<file path="config.mk">
export PLATFORM = ihp-sg13g2
export DESIGN_NAME = tx_uart
export DESIGN_NICKNAME = d
export VERILOG_FILES = /design/src/rtl/tx_uart.sv
export SDC_FILE = /design/constraint.sdc
export NUM_CORES = 1
export LEC_CHECK = 0
export ABC_CLOCK_PERIOD_IN_PS = 1100
export BUFFER_PORTS_ARGS = -buffer_cell sg13g2_buf_1
export CAP_MARGIN = 20
export CORE_ASPECT_RATIO = 0.7
export CORE_MARGIN = 17
export CORE_UTILIZATION = 25
export CTS_CLUSTER_DIAMETER = 40
export DETAILED_ROUTE_END_ITERATION = 7
export GPL_TIMING_DRIVEN = 0
export PLACE_DENSITY = 0.4
export SKIP_LAST_GASP = 1
export SYNTH_ARGS = -nofsm -noshare
export SYNTH_HDL_FRONTEND = slang
export SYNTH_SLANG_ARGS = --single-unit
</file>
<file path="constraint.sdc">
create_clock -name clk -period 1.1 [get_ports clk]
set_input_delay 0.165 -clock clk [delete_from_list [all_inputs] [get_ports clk]]
set_output_delay 0.165 -clock clk [all_outputs]
set_load 0.005 [all_outputs]
</file>
<file path="src/rtl/tx_uart.sv">
// Drains a first-word-fall-through TX FIFO into 8N1/8N2 async frames (start, 8 data LSB first, stop), one pop per frame, all outputs registered.
// Optional parity stage between data and stop is compiled in by defining TX_UART_PARITY_EN.
module tx_uart #(
    parameter int CLKS_PER_BIT = 16,
    parameter int STOP_BITS    = 1,
    parameter int PARITY_ODD   = 0
) (
    input  logic       clk,
    input  logic       rst_n,
    input  logic [7:0] rdata,
    input  logic       rempty,
    output logic       rinc,
    output logic       tx,
    output logic       busy
);

`ifdef TX_UART_PARITY_EN
    typedef enum logic [2:0] {IDLE, START, DATA, PARITY, STOP} state_t;
`else
    typedef enum logic [2:0] {IDLE, START, DATA, STOP} state_t;
`endif

    localparam logic [15:0] BAUD_LAST = 16'(CLKS_PER_BIT - 1);
    localparam logic [2:0]  STOP_LAST = 3'(STOP_BITS - 1);

    generate
        if (CLKS_PER_BIT < 2 || CLKS_PER_BIT > 65535 || STOP_BITS < 1 || STOP_BITS > 2 ||
            PARITY_ODD < 0 || PARITY_ODD > 1) begin : g_bad_cfg
            $error("tx_uart: illegal parameter combination");
        end
    endgenerate

    state_t      state, state_nxt;
    logic [7:0]  shreg, shreg_nxt;
    logic [15:0] baud, baud_nxt;
    logic [2:0]  bitcnt, bitcnt_nxt;
    logic        tx_nxt, rinc_nxt, busy_nxt;
    logic        bit_end;
`ifdef TX_UART_PARITY_EN
    logic        par, par_nxt;
`endif

    always_ff @(posedge clk) begin
        if (!rst_n) begin
            state  <= IDLE;
            shreg  <= 8'h00;
            baud   <= 16'h0000;
            bitcnt <= 3'd0;
            tx     <= 1'b1;
            rinc   <= 1'b0;
            busy   <= 1'b0;
`ifdef TX_UART_PARITY_EN
            par    <= 1'b0;
`endif
        end else begin
            state  <= state_nxt;
            shreg  <= shreg_nxt;
            baud   <= baud_nxt;
            bitcnt <= bitcnt_nxt;
            tx     <= tx_nxt;
            rinc   <= rinc_nxt;
            busy   <= busy_nxt;
`ifdef TX_UART_PARITY_EN
            par    <= par_nxt;
`endif
        end
    end

    assign bit_end = (baud == BAUD_LAST);

    always_comb begin
        state_nxt  = state;
        shreg_nxt  = shreg;
        baud_nxt   = bit_end ? 16'h0000 : baud + 16'h0001;
        bitcnt_nxt = bitcnt;
        tx_nxt     = tx;
        rinc_nxt   = 1'b0;
        busy_nxt   = busy;
`ifdef TX_UART_PARITY_EN
        par_nxt    = par;
`endif
        case (state)
            IDLE: begin
                baud_nxt   = 16'h0000;
                bitcnt_nxt = 3'd0;
                tx_nxt     = 1'b1;
                busy_nxt   = 1'b0;
                // The pop edge itself drives the start bit, so tx drops one cycle after the FIFO is seen non-empty.
                if (!rempty) begin
                    shreg_nxt = rdata;
                    rinc_nxt  = 1'b1;
                    tx_nxt    = 1'b0;
                    busy_nxt  = 1'b1;
                    state_nxt = START;
`ifdef TX_UART_PARITY_EN
                    par_nxt   = (^rdata) ^ PARITY_ODD[0];
`endif
                end
            end
            START: begin
                if (bit_end) begin
                    state_nxt = DATA;
                    tx_nxt    = shreg[0];
                end
            end
            DATA: begin
                if (bit_end) begin
                    shreg_nxt = shreg >> 1;
                    if (bitcnt == 3'd7) begin
                        bitcnt_nxt = 3'd0;
`ifdef TX_UART_PARITY_EN
                        state_nxt  = PARITY;
                        tx_nxt     = par;
`else
                        state_nxt  = STOP;
                        tx_nxt     = 1'b1;
`endif
                    end else begin
                        bitcnt_nxt = bitcnt + 3'd1;
                        tx_nxt     = shreg[1];
                    end
                end
            end
`ifdef TX_UART_PARITY_EN
            PARITY: begin
                if (bit_end) begin
                    state_nxt = STOP;
                    tx_nxt    = 1'b1;
                end
            end
`endif
            STOP: begin
                // bitcnt is reused to count stop bits.
                if (bit_end) begin
                    if (bitcnt == STOP_LAST) begin
                        state_nxt  = IDLE;
                        busy_nxt   = 1'b0;
                        bitcnt_nxt = 3'd0;
                    end else begin
                        bitcnt_nxt = bitcnt + 3'd1;
                    end
                end
            end
            default: begin
                state_nxt = IDLE;
                tx_nxt    = 1'b1;
                busy_nxt  = 1'b0;
            end
        endcase
    end

endmodule

</file>
<file path="ihp-sg13g2_excerpts/config.mk">
# Some lines of ihp-sg13g2/config.mk
# A value set with ?= is a default, which the design's own settings replace.
export DONT_USE_CELLS += \
sg13g2_lgcp_1 \
sg13g2_sighold \
sg13g2_slgcp_1 \
sg13g2_dfrbp_2
export IO_PLACER_V ?= Metal2
export IO_PLACER_H ?= Metal3
export MIN_ROUTING_LAYER    ?= Metal2
export MAX_ROUTING_LAYER    ?= Metal5
</file>
<file path="ihp-sg13g2_excerpts/tech.lef">
# Some lines of ihp-sg13g2/lef/sg13g2_tech.lef
LAYER Metal2
  TYPE ROUTING ;
  DIRECTION VERTICAL ;
  PITCH 0.48 ;
  WIDTH 0.20 ;
END Metal2
LAYER Metal3
  TYPE ROUTING ;
  DIRECTION HORIZONTAL ;
  PITCH 0.42 ;
  WIDTH 0.20 ;
END Metal3
LAYER Metal4
  TYPE ROUTING ;
  DIRECTION VERTICAL ;
  PITCH 0.48 ;
  WIDTH 0.20 ;
END Metal4
LAYER Metal5
  TYPE ROUTING ;
  DIRECTION HORIZONTAL ;
  PITCH 0.42 ;
  WIDTH 0.20 ;
END Metal5
# Some lines of ihp-sg13g2/lef/sg13g2_stdcell.lef
SITE CoreSite
  CLASS CORE ;
  SIZE 0.48 BY 3.78 ;
END CoreSite
</file>
<file path="ihp-sg13g2_excerpts/setRC.tcl">
# Some lines of ihp-sg13g2/setRC.tcl
# Resistance in kohm and capacitance in pF, per um of wire. Final timing uses extracted values instead.
set_layer_rc -layer Metal2 -resistance 2.53519E-03 -capacitance 1.69121E-04
set_layer_rc -layer Metal3 -resistance 1.54329E-03 -capacitance 1.82832E-04
set_layer_rc -layer Metal4 -resistance 6.31424E-04 -capacitance 1.66454E-04
set_layer_rc -layer Metal5 -resistance 6.84051E-04 -capacitance 8.57431E-05
set_wire_rc -signal -resistance 2.07259E-03 -capacitance 1.73072E-04
set_wire_rc -clock -resistance 2.48603E-03 -capacitance 1.44812E-04
</file>
<file path="ihp-sg13g2_excerpts/cells.lib">
/* Parts of the Liberty data used for synthesis and timing (excerpt, values as in the source).
   Cells: for some kinds of gate, the type with the most total area after synthesis of run 1. Some
   cells of the worst setup path after layout of run 1 are included. Delay tables are given for some
   arcs of that path, cut to the rows and columns near its slews and loads. Further tables are
   examples, with their first few index points only. Everything else is left out. */
/* ihp-sg13g2/lib/sg13g2_stdcell_typ_1p20V_25C.lib */
library (sg13g2_stdcell_typ_1p20V_25C) {
  delay_model : table_lookup;
  capacitive_load_unit (1,pf);
  leakage_power_unit : "1pW";
  time_unit : "1ns";
  voltage_unit : "1V";
  nom_temperature : 25;
  nom_voltage : 1.2;
  operating_conditions (sg13g2_stdcell_typ_1p20V_25C) {
    process : 1;
    temperature : 25;
    voltage : 1.2;
  }
  power_lut_template (POWER_7x7ds1) {
    variable_1 : input_transition_time;
    variable_2 : total_output_net_capacitance;
  }
  lu_table_template (TIMING_DELAY_7x7ds1) {
    variable_1 : input_net_transition;
    variable_2 : total_output_net_capacitance;
  }
  power_lut_template (passive_POWER_7x1ds1) {
    variable_1 : input_transition_time;
  }
  cell (sg13g2_a21oi_1) {
    area : 9.072;
    cell_leakage_power : 114.477;
    pin (Y) {
      direction : "output";
      function : "!((A1*A2)+B1)";
    }
    pin (A1) {
      direction : "input";
      capacitance : 0.00301392;
      rise_capacitance : 0.00298592;
      fall_capacitance : 0.00304192;
    }
    pin (A2) {
      direction : "input";
      capacitance : 0.00304949;
      rise_capacitance : 0.00309582;
      fall_capacitance : 0.00300316;
    }
    pin (B1) {
      direction : "input";
      capacitance : 0.00287829;
      rise_capacitance : 0.0029488;
      fall_capacitance : 0.00280779;
    }
  }
  cell (sg13g2_buf_16) {
    area : 45.36;
    pin (X) {
      direction : "output";
      function : "A";
      timing () {
        related_pin : "A";
        timing_sense : positive_unate;
        timing_type : combinational;
        cell_rise (TIMING_DELAY_7x7ds1) {
          index_1 ("0.0186, 0.0966");
          index_2 ("0.001, 0.3744");
          values ( \
            "0.0559696, 0.129942", \
            "0.09361, 0.168776" \
          );
        }
      }
    }
    pin (A) {
      direction : "input";
      capacitance : 0.0170499;
      rise_capacitance : 0.0173358;
      fall_capacitance : 0.016764;
    }
  }
  cell (sg13g2_dfrbpq_1) {
    area : 48.9888;
    cell_leakage_power : 510.516;
    pin (Q) {
      direction : "output";
      function : "IQ";
    }
    pin (CLK) {
      direction : "input";
      capacitance : 0.00276968;
      rise_capacitance : 0.00296935;
      fall_capacitance : 0.00253673;
      internal_power () {
        rise_power (passive_POWER_7x1ds1) {
          index_1 ("0.0186, 0.0966, 0.174");
          values ( \
            "0.0110468, 0.0106605, 0.0106869" \
          );
        }
      }
    }
    pin (D) {
      direction : "input";
      capacitance : 0.00141962;
      rise_capacitance : 0.00140953;
      fall_capacitance : 0.00142972;
    }
    pin (RESET_B) {
      direction : "input";
      capacitance : 0.00508666;
      rise_capacitance : 0.00509659;
      fall_capacitance : 0.00507838;
    }
    ff (IQ,IQN) {
      clear : "RESET_B'";
      clocked_on : "CLK";
      next_state : "D";
    }
  }
  cell (sg13g2_dfrbpq_2) {
    area : 50.8032;
    pin (Q) {
      direction : "output";
      function : "IQ";
      timing () {
        related_pin : "CLK";
        timing_sense : non_unate;
        timing_type : rising_edge;
        cell_fall (TIMING_DELAY_7x7ds1) {
          index_1 ("0.0186, 0.0966");
          index_2 ("0.001, 0.0468, 0.078");
          values ( \
            "0.166796, 0.229169, 0.264228", \
            "0.204373, 0.266674, 0.301771" \
          );
        }
      }
    }
    pin (CLK) {
      direction : "input";
      capacitance : 0.00277906;
      rise_capacitance : 0.00297907;
      fall_capacitance : 0.00254571;
    }
    pin (D) {
      direction : "input";
      capacitance : 0.00142328;
      rise_capacitance : 0.00141333;
      fall_capacitance : 0.00143324;
    }
    pin (RESET_B) {
      direction : "input";
      capacitance : 0.00513072;
      rise_capacitance : 0.00514108;
      fall_capacitance : 0.00512209;
    }
    ff (IQ,IQN) {
      clear : "RESET_B'";
      clocked_on : "CLK";
      next_state : "D";
    }
  }
  cell (sg13g2_mux2_1) {
    area : 18.144;
    cell_leakage_power : 246.339;
    pin (X) {
      direction : "output";
      function : "(!S*A0)+(S*A1)";
    }
    pin (A0) {
      direction : "input";
      capacitance : 0.00278055;
      rise_capacitance : 0.00282301;
      fall_capacitance : 0.00273808;
    }
    pin (A1) {
      direction : "input";
      capacitance : 0.00288461;
      rise_capacitance : 0.0029269;
      fall_capacitance : 0.00284232;
    }
    pin (S) {
      direction : "input";
      capacitance : 0.00505031;
      rise_capacitance : 0.00509659;
      fall_capacitance : 0.00500403;
    }
  }
  cell (sg13g2_nand4_1) {
    area : 10.8864;
    pin (Y) {
      direction : "output";
      function : "!(A*B*C*D)";
      timing () {
        related_pin : "D";
        timing_sense : negative_unate;
        timing_type : combinational;
        cell_fall (TIMING_DELAY_7x7ds1) {
          index_1 ("0.0966, 0.174, 0.3294");
          index_2 ("0.001, 0.0234");
          values ( \
            "0.108794, 0.289985", \
            "0.1265, 0.313436", \
            "0.15249, 0.354015" \
          );
        }
      }
    }
    pin (A) {
      direction : "input";
      capacitance : 0.00287103;
      rise_capacitance : 0.00290247;
      fall_capacitance : 0.00283958;
    }
    pin (B) {
      direction : "input";
      capacitance : 0.00301034;
      rise_capacitance : 0.00310698;
      fall_capacitance : 0.00291369;
    }
    pin (C) {
      direction : "input";
      capacitance : 0.00302907;
      rise_capacitance : 0.00313842;
      fall_capacitance : 0.00291972;
    }
    pin (D) {
      direction : "input";
      capacitance : 0.00299934;
      rise_capacitance : 0.00312127;
      fall_capacitance : 0.00287742;
    }
  }
  cell (sg13g2_nor2_1) {
    area : 7.2576;
    cell_leakage_power : 82.9235;
    pin (Y) {
      direction : "output";
      function : "!(A+B)";
      internal_power () {
        related_pin : "B";
        rise_power (POWER_7x7ds1) {
          index_1 ("0.0186, 0.0966");
          index_2 ("0.001, 0.0234");
          values ( \
            "0.00214703, 0.00254861", \
            "0.00206685, 0.00230515" \
          );
        }
      }
    }
    pin (A) {
      direction : "input";
      capacitance : 0.00304068;
      rise_capacitance : 0.00301218;
      fall_capacitance : 0.00306918;
    }
    pin (B) {
      direction : "input";
      capacitance : 0.00291906;
      rise_capacitance : 0.00299277;
      fall_capacitance : 0.00284534;
    }
  }
  cell (sg13g2_nor4_2) {
    area : 21.7728;
    pin (Y) {
      direction : "output";
      function : "!(A+B+C+D)";
      timing () {
        related_pin : "A";
        timing_sense : negative_unate;
        timing_type : combinational;
        cell_rise (TIMING_DELAY_7x7ds1) {
          index_1 ("0.0186, 0.0966, 0.174");
          index_2 ("0.001, 0.0468, 0.078");
          values ( \
            "0.111204, 0.386114, 0.570494", \
            "0.13666, 0.41212, 0.597162", \
            "0.153314, 0.431654, 0.616906" \
          );
        }
      }
    }
    pin (A) {
      direction : "input";
      capacitance : 0.00575888;
      rise_capacitance : 0.00569235;
      fall_capacitance : 0.0058254;
    }
    pin (B) {
      direction : "input";
      capacitance : 0.00571716;
      rise_capacitance : 0.00569981;
      fall_capacitance : 0.0057345;
    }
    pin (C) {
      direction : "input";
      capacitance : 0.00567206;
      rise_capacitance : 0.00570015;
      fall_capacitance : 0.00564397;
    }
    pin (D) {
      direction : "input";
      capacitance : 0.00553397;
      rise_capacitance : 0.00571868;
      fall_capacitance : 0.00534926;
    }
  }
  cell (sg13g2_o21ai_1) {
    area : 9.072;
    pin (Y) {
      direction : "output";
      function : "!((A1+A2)*B1)";
      timing () {
        related_pin : "A1";
        timing_sense : negative_unate;
        timing_type : combinational;
        cell_rise (TIMING_DELAY_7x7ds1) {
          index_1 ("0.0186, 0.0966, 0.174");
          index_2 ("0.001, 0.0234");
          values ( \
            "0.0668415, 0.223627", \
            "0.0953483, 0.256032", \
            "0.113884, 0.283765" \
          );
        }
      }
    }
    pin (A1) {
      direction : "input";
      capacitance : 0.00337155;
      rise_capacitance : 0.00346418;
      fall_capacitance : 0.00327892;
    }
    pin (A2) {
      direction : "input";
      capacitance : 0.0033406;
      rise_capacitance : 0.00352754;
      fall_capacitance : 0.00315366;
    }
    pin (B1) {
      direction : "input";
      capacitance : 0.00320963;
      rise_capacitance : 0.00329962;
      fall_capacitance : 0.00311964;
    }
  }
  cell (sg13g2_xor2_1) {
    area : 14.5152;
    cell_leakage_power : 184.817;
    pin (X) {
      direction : "output";
      function : "(A^B)";
    }
    pin (A) {
      direction : "input";
      capacitance : 0.00574527;
      rise_capacitance : 0.00581365;
      fall_capacitance : 0.00567688;
    }
    pin (B) {
      direction : "input";
      capacitance : 0.00513561;
      rise_capacitance : 0.00521677;
      fall_capacitance : 0.00505445;
    }
  }
}
</file>
# Use of the excerpt's cells after synthesis of run 1
# synth_cells_by_type
cell_type	n	area_um2
dfrbpq_1	32	1567.6
nor2_1	29	210.5
xor2_1	11	159.7
mux2_1	6	108.9
a21oi_1	9	81.6
nand4_1	7	76.2
o21ai_1	7	63.5
nor4_2	2	43.5
other types (20)	66	696.7
total	169	3008.3

# Cell delays on the worst setup path of the routed design of run 1
# Extracted parasitics: loads include the wires, and delays are computed at the effective capacitance, not at the whole load.
# layout_path_start
path_type	register -> register
launch_clk_at_ns	0.2268
# layout_path_arcs
cell_type	arc	edges	wire_delay_in_ns	input_slew_ns	output_load_pF	cell_delay_ns
dfrbpq_2	CLK to Q	rise to fall	0.0000	0.0375	0.0143	0.1939
nor4_2	A to Y	fall to rise	0.0003	0.0350	0.0137	0.1928
nand4_1	D to Y	rise to fall	0.0002	0.1704	0.0041	0.1515
buf_4	A to X	fall to fall	0.0000	0.0992	0.0120	0.1084
o21ai_1	A1 to Y	fall to rise	0.0001	0.0267	0.0036	0.0879
buf_2	A to X	rise to rise	0.0000	0.0936	0.0204	0.1220
buf_8	A to X	rise to rise	0.0006	0.0534	0.0235	0.0816
buf_16	A to X	rise to rise	0.0003	0.0263	0.0446	0.0682
nor2b_2	B_N to Y	rise to rise	0.0004	0.0248	0.0075	0.1009
nor3_2	C to Y	rise to fall	0.0001	0.0516	0.0019	0.0322
# layout_capture
t_arrival_ns	1.3682
required_time_ns	1.2096
path_slack_ns	-0.1586

==> results.md, run 1 <==
* Core region area at 11400 um2
* Worst r2r path cells at 9
* Clock root buffer: buf_4
* Worst R2R Setup Slack at -160 ps
* Pre-CTS WS at -574 ps
* Worst slew pin tran at 247 ps
* Cell taking the most area after synthesis: dfrbpq_1
* Max incr delay on CP at 190 ps
* Std cell rows at 23
* Share of cells above drive strength 1 at 0.245
* Crit path DAT at 1370 ps
* Hpwl dp at 3.78 mm
* Num CTS Buffers at 9
* Req. time, crit path at 1210 ps
* Hold Vio Cnt, Final at 0
* CP delay by family, top: simple AND/OR/NAND/NOR gates
* CP Max Fanout at 8
* CP endpoint kind: register
* Antenna-violating nets left at 0
* Top post-synthesis cells by count: 32 x dfrbpq_1, 29 x nor2_1, 11 x nand2_1, 11 x xor2_1, 9 x a21oi_1
* DR vias/cell at 5.12
* Clk_skew at 7.36 ps
* Skew-Pair Late Insertion Delay at 230 ps
* Total Routing Usage GR at 0.0412
* Failing checks: negative setup slack
* Initial core utilization at 0.265
* Relative slew slack at 0.902
* Nets at 263
* Syn avg cell area at 17.8 um2
* Net Sw Frac at 0.165
* Status: complete, but fails checks
* Worst Hold Path EP: shreg[7]
* First-pass GRT wire length at 9.06 mm
* Yosys warns at 1
* Layout Utilization at 0.348
* Initial antenna violation count at 0
* RSZ-0062 raised after global routing: true
* Min-Delay Path Class: input pin to register
* Most common cell in the netlist: dfrbpq_1
* Hold-fix buffers at CTS at 0
* Routed Wire Length at 5.60 mm
* H-tree depth at 3
* Worst IR Drop VDD at 4.22 mV
* Cells after Synth at 169
* First drt pass iteration count at 4
* Final non-filler cell area at 3950 um2
* Hold_ws at 97.0 ps
* Worst Path Buf+Inv at 4
* Max-cap violations at 0
* Post-DP Area at 3390 um2
* Pwr dens at 628 nW/um2
* Sequential area share after synthesis at 0.521
* I/O pins at 14
* Area delta synth->final at 31.2%
* Clk pwr share at 0.276
* Clock Sink Count at 32
* Max-fanout violation count at 0
* R2R Path End: shreg[3]
* Number of antenna cells inserted at 0
* Final setup fails at 24
* Top-area cell type share of the netlist area at 0.521
* Tmin final at 1260 ps
* GR Overflow Total at 0
* Setup ws final at -159 ps
* Peak Freq at 0.795 GHz
* Top_reg_cell synth: dfrbpq_1
* Cell variety after synth at 28
* Bufs on Longest Clock Path at 2
* Die H at 126 um
* Mapped Area at 3010 um2
* Drt drc at 0
* Leakage power at 476 nW
* Gate power share at 0.068
* Synth top area cells: dfrbpq_1 52%, nor2_1 7.0%, xor2_1 5.3%
* Hold Startpoint: rdata[7]
* Internal power at 2.07 mW
* Number of cells on the worst hold path at 3
* CTS tree: built
* Routability congestion estimate at 0.445
* Switch Pwr at 0.409 mW
* Worst-path cell chain: nor4_2 -> nand4_1 -> buf_4 -> o21ai_1 -> buf_2 -> buf_8 -> buf_16 -> nor2b_2 -> nor3_2
* Largest net degree at the start of global routing at 9
* Yosys reg bits at 32
* Crit path launch type: register
* Tapcell Cnt at 0
* CP max stage cell: dfrbpq_2
* RR Startpoint: baud[15]
* Die area at 20800 um2
* Final setup TNS at -2400 ps
* Number of port buffers at 13
* Die width at 165 um
* Initial DRC count at 54
* Worst setup path class: register to register
* Sequential share of power at 0.655
* Routed WL per cell at 21.8 um
* Worst-path clk slew at 40 ps
* Final worst-path cycle share at 1.14
* Via count at 1315
* Slew Viols, Final at 0
* Number of global-route vias before repair at 1485
[final cells by class]
class | instances | area, um2
buffer | 6 | 68.9
clock buffer | 16 | 181
fill | 760 | 7400
inverter | 4 | 21.8
multi-input combinational | 125 | 1410
sequential | 32 | 1580
tie | 32 | 232
timing repair buffer | 42 | 452
[how the worst max path moves through the flow]
stage,startpoint,cells past startpoint,end,slack (ps)
floorplan,baud[3],7,shreg[2],-120
global placement,baud[12],7,shreg[2],-360
detailed placement,baud[12],8,shreg[2],-570
CTS,baud[15],9,shreg[2],-170
global route,baud[15],9,shreg[2],-250
finish,baud[15],9,shreg[3],-160
[through the flow]
step,cells,power (mW)
after floorplan,200,1.73
after global routing,257,2.59
after global placement,213,1.77
final,257,2.48
after CTS,255,2.50
after detailed placement,219,1.77
[power by group through the flow]
| stage | Clock (mW) | Sequential (mW) | Combinational (mW) |
|---|---|---|---|
| floorplan | 0 | 1.64 | 0.0915 |
| global placement | 0 | 1.64 | 0.126 |
| detailed placement | 0 | 1.64 | 0.130 |
| CTS | 0.710 | 1.62 | 0.162 |
| global route | 0.774 | 1.62 | 0.189 |
| finish | 0.684 | 1.62 | 0.170 |
[what timing repair did]
item / 4_1_cts / 5_1_grt
setup buffers: 76 / 3
pin swaps: 19 / 12
endpoints found under the setup margin: 25 / 30
resized for setup: 25 / 15
[sequential cells by signal (all words and copies together), names as in the netlist]
name and cells:
baud 16, shreg 8, state 2, bitcnt 3, rinc 1, busy 1, tx 1
[placed cells by master (no fill, tap or decap), types with 5 or more instances in the layout]
master	n
nor2_1	25
nand3_1	5
dfrbpq_1	23
nand2_1	11
nand4_1	7
mux2_1	6
buf_2	8
a21oi_1	8
buf_8	6
dfrbpq_2	9
o21ai_1	7
tiehi	32
xnor2_1	5
nor3_1	6
xor2_1	11
nor3_2	8
buf_4	12
buf_1	37
nor2b_2	6
[worst reg2reg max path: stages (launching register included)]
cell and delay [ps]:
dfrbpq_2 190, nor4_2 190, nand4_1 150, buf_4 110, o21ai_1 90, buf_2 120
buf_8 80, buf_16 70, nor2b_2 100, nor3_2 30
[metal layers]
metal	global-route usage	vias to the layer above	wire [um]
Metal5	0	-	0
Metal4	0	0	0
Metal3	0.0808	0	2920
Metal1	-	745	-
Metal2	0.0838	570	2680
[kinds of logic (layout without fill, tap and decap cells)]
logic type	count (synthesis)	count (layout)	share of synthesized area
mux	6	6	0.0362
flops	32	32	0.521
other cells	1	32	0.00241
compound gates	17	17	0.0531
xor+xnor	16	16	0.0772
buf+inv	11	68	0.0320
simple gates	86	86	0.278
(Power assumes the default switching activity.)
==> inputs of run 2 (changes only) <==
--- a/config.mk
+++ b/config.mk
@@ -11,6 +11,7 @@
 export CORE_ASPECT_RATIO = 0.7
 export CORE_MARGIN = 17
 export CORE_UTILIZATION = 25
+export CTS_BUF_LIST = sg13g2_buf_16
 export CTS_CLUSTER_DIAMETER = 40
 export DETAILED_ROUTE_END_ITERATION = 7
 export GPL_TIMING_DRIVEN = 0
==> results.md, run 2 (synthesized netlist as in run 1, its figures left out) <==
* Status: complete, but fails checks
* Failing checks: negative setup slack
* Area delta synth->final at 42.3%
* Die width at 165 um
* Routability congestion estimate at 0.445
* Total Routing Usage GR at 0.0410
* Tapcell Cnt at 0
* CP max stage cell: and4_2
* H-tree depth at 3
* Skew-Pair Late Insertion Delay at 160 ps
* Nets at 268
* Final setup fails at 24
* I/O pins at 14
* CP Max Fanout at 8
* Share of cells above drive strength 1 at 0.279
* CP endpoint kind: register
* Worst setup path class: register to register
* Bufs on Longest Clock Path at 2
* Non-filler instance count after layout at 262
* Number of cells on the worst hold path at 3
* DR vias/cell at 5.06
* Max-fanout violation count at 0
* Largest net degree at the start of global routing at 9
* GR Overflow Total at 0
* Worst IR Drop VDD at 10.3 mV
* Max incr delay on CP at 200 ps
* Routed Wire Length at 5.69 mm
* First drt pass iteration count at 3
* R2R Path End: shreg[2]
* Largest registers: baud (16), shreg (8), bitcnt (3)
* Hpwl dp at 3.78 mm
* Hold Vio Cnt, Final at 0
* Req. time, crit path at 1130 ps
* Worst Hold Path EP: shreg[7]
* First-pass GRT wire length at 8.99 mm
* Post-DP Area at 3390 um2
* Initial DRC count at 49
* Routed WL per cell at 21.7 um
* Slew Viols, Final at 0
* Clk_skew at 2.08 ps
* Min-Delay Path Class: input pin to register
* Worst r2r path cells at 9
* Worst-path clk slew at 20 ps
* Final worst-path cycle share at 1.13
* Antenna-violating nets left at 0
* Hold Startpoint: rdata[7]
* Hold-fix buffers at CTS at 0
* Crit path launch type: register
* Crit path DAT at 1280 ps
* Hold_ws at 170 ps
* Clock root buffer: buf_16
* Core region area at 11400 um2
* Std cell rows at 23
* RR Startpoint: baud[2]
* Initial core utilization at 0.265
* Die H at 126 um
* Peak Freq at 0.802 GHz
* Clock Sink Count at 32
* Pwr dens at 809 nW/um2
* Cells after DPL at 219
* Worst slew pin tran at 258 ps
* Largest Register: baud
* Setup ws final at -147 ps
* Drt drc at 0
* Number of global-route vias before repair at 1451
* Initial antenna violation count at 0
* Max reg flops at 16
* Number of port buffers at 13
* Max-cap violations at 0
* Most frequent cells in the layout: 34 x buf_1, 32 x tiehi, 19 x nor2_1, 19 x dfrbpq_1, 13 x dfrbpq_2
* Leakage power at 465 nW
* Commonest non-fill, non-tap cell in the layout: buf_1
* Layout Utilization at 0.377
* Via count at 1325
* Worst R2R Setup Slack at -150 ps
* Number of antenna cells inserted at 0
* Relative slew slack at 0.897
* CTS tree: built
* Final non-filler cell area at 4280 um2
* Num CTS Buffers at 9
* Worst-path cell chain: and4_2 -> nand4_1 -> buf_4 -> o21ai_1 -> buf_2 -> buf_8 -> buf_16 -> nor2b_2 -> nor3_2
* RSZ-0062 raised after global routing: true
* Tmin final at 1250 ps
* Die area at 20800 um2
run 2: cell types whose count changed in the layout (fill, tap and decap cells not counted), moves of 6 or more:
cell / previous run / this run
buf_16: 1 / 10
buf_4: 12 / 1
inv_1: 4 / 11
nor2_1: 25 / 19
nor2_2: 4 / 10
run 2: stage by stage:
step | setup TNS [ps] | setup slack, ps | total power [mW]
floorplan | -756 | -120 | 1.73
global placement | -4970 | -356 | 1.77
detailed placement | -6670 | -574 | 1.77
CTS | -2930 | -179 | 3.48
global route | -4090 | -234 | 3.57
finish | -2010 | -147 | 3.46
run 2: report_power, final:
part	internal, mW	switching [mW]
Clock	1.20	0.454
Sequential	1.62	0.0119
Combinational	0.0844	0.0856
run 2: layout make-up:
cell class	count	area (um2)
multi-input cells	125	1430
tie cells	32	232
inverters	4	21.8
flip-flops and latches	32	1590
clock buffers	9	408
clock inverters	7	38.1
fillers	738	7070
plain buffers	6	68.9
repair buffers	47	494
run 2: metal layers:
| metal | global-route usage | vias to the layer above | wire (um) |
|---|---|---|---|
| Metal1 | - | 756 | - |
| Metal2 | 0.0852 | 569 | 2730 |
| Metal3 | 0.0789 | 0 | 2950 |
| Metal4 | 0 | 0 | 0 |
| Metal5 | 0 | - | 0 |
run 2: worst max-delay path by stage:
stage | from | to | cells past startpoint
2_1_floorplan | baud[3] | shreg[2] | 7
3_3_place_gp | baud[12] | shreg[2] | 7
3_5_place_dp | baud[12] | shreg[2] | 8
4_1_cts | baud[15] | shreg[2] | 9
5_1_grt | baud[13] | shreg[2] | 9
6_report | baud[2] | shreg[2] | 9
run 2: what timing repair did:
action,4_1_cts,5_1_grt
gates resized for setup,25,29
gates cloned,0,0
endpoints found under the setup margin,25,31
setup buffers,75,11
pin swaps,14,25
run 2: critical path: cells and delay by family (launching register included):
family / cells / cell delay, ps
AOI/OAI and AO/OA: 1 / 90
DFF: 1 / 190
and+or+nand+nor: 4 / 450
buffers and inverters: 4 / 380
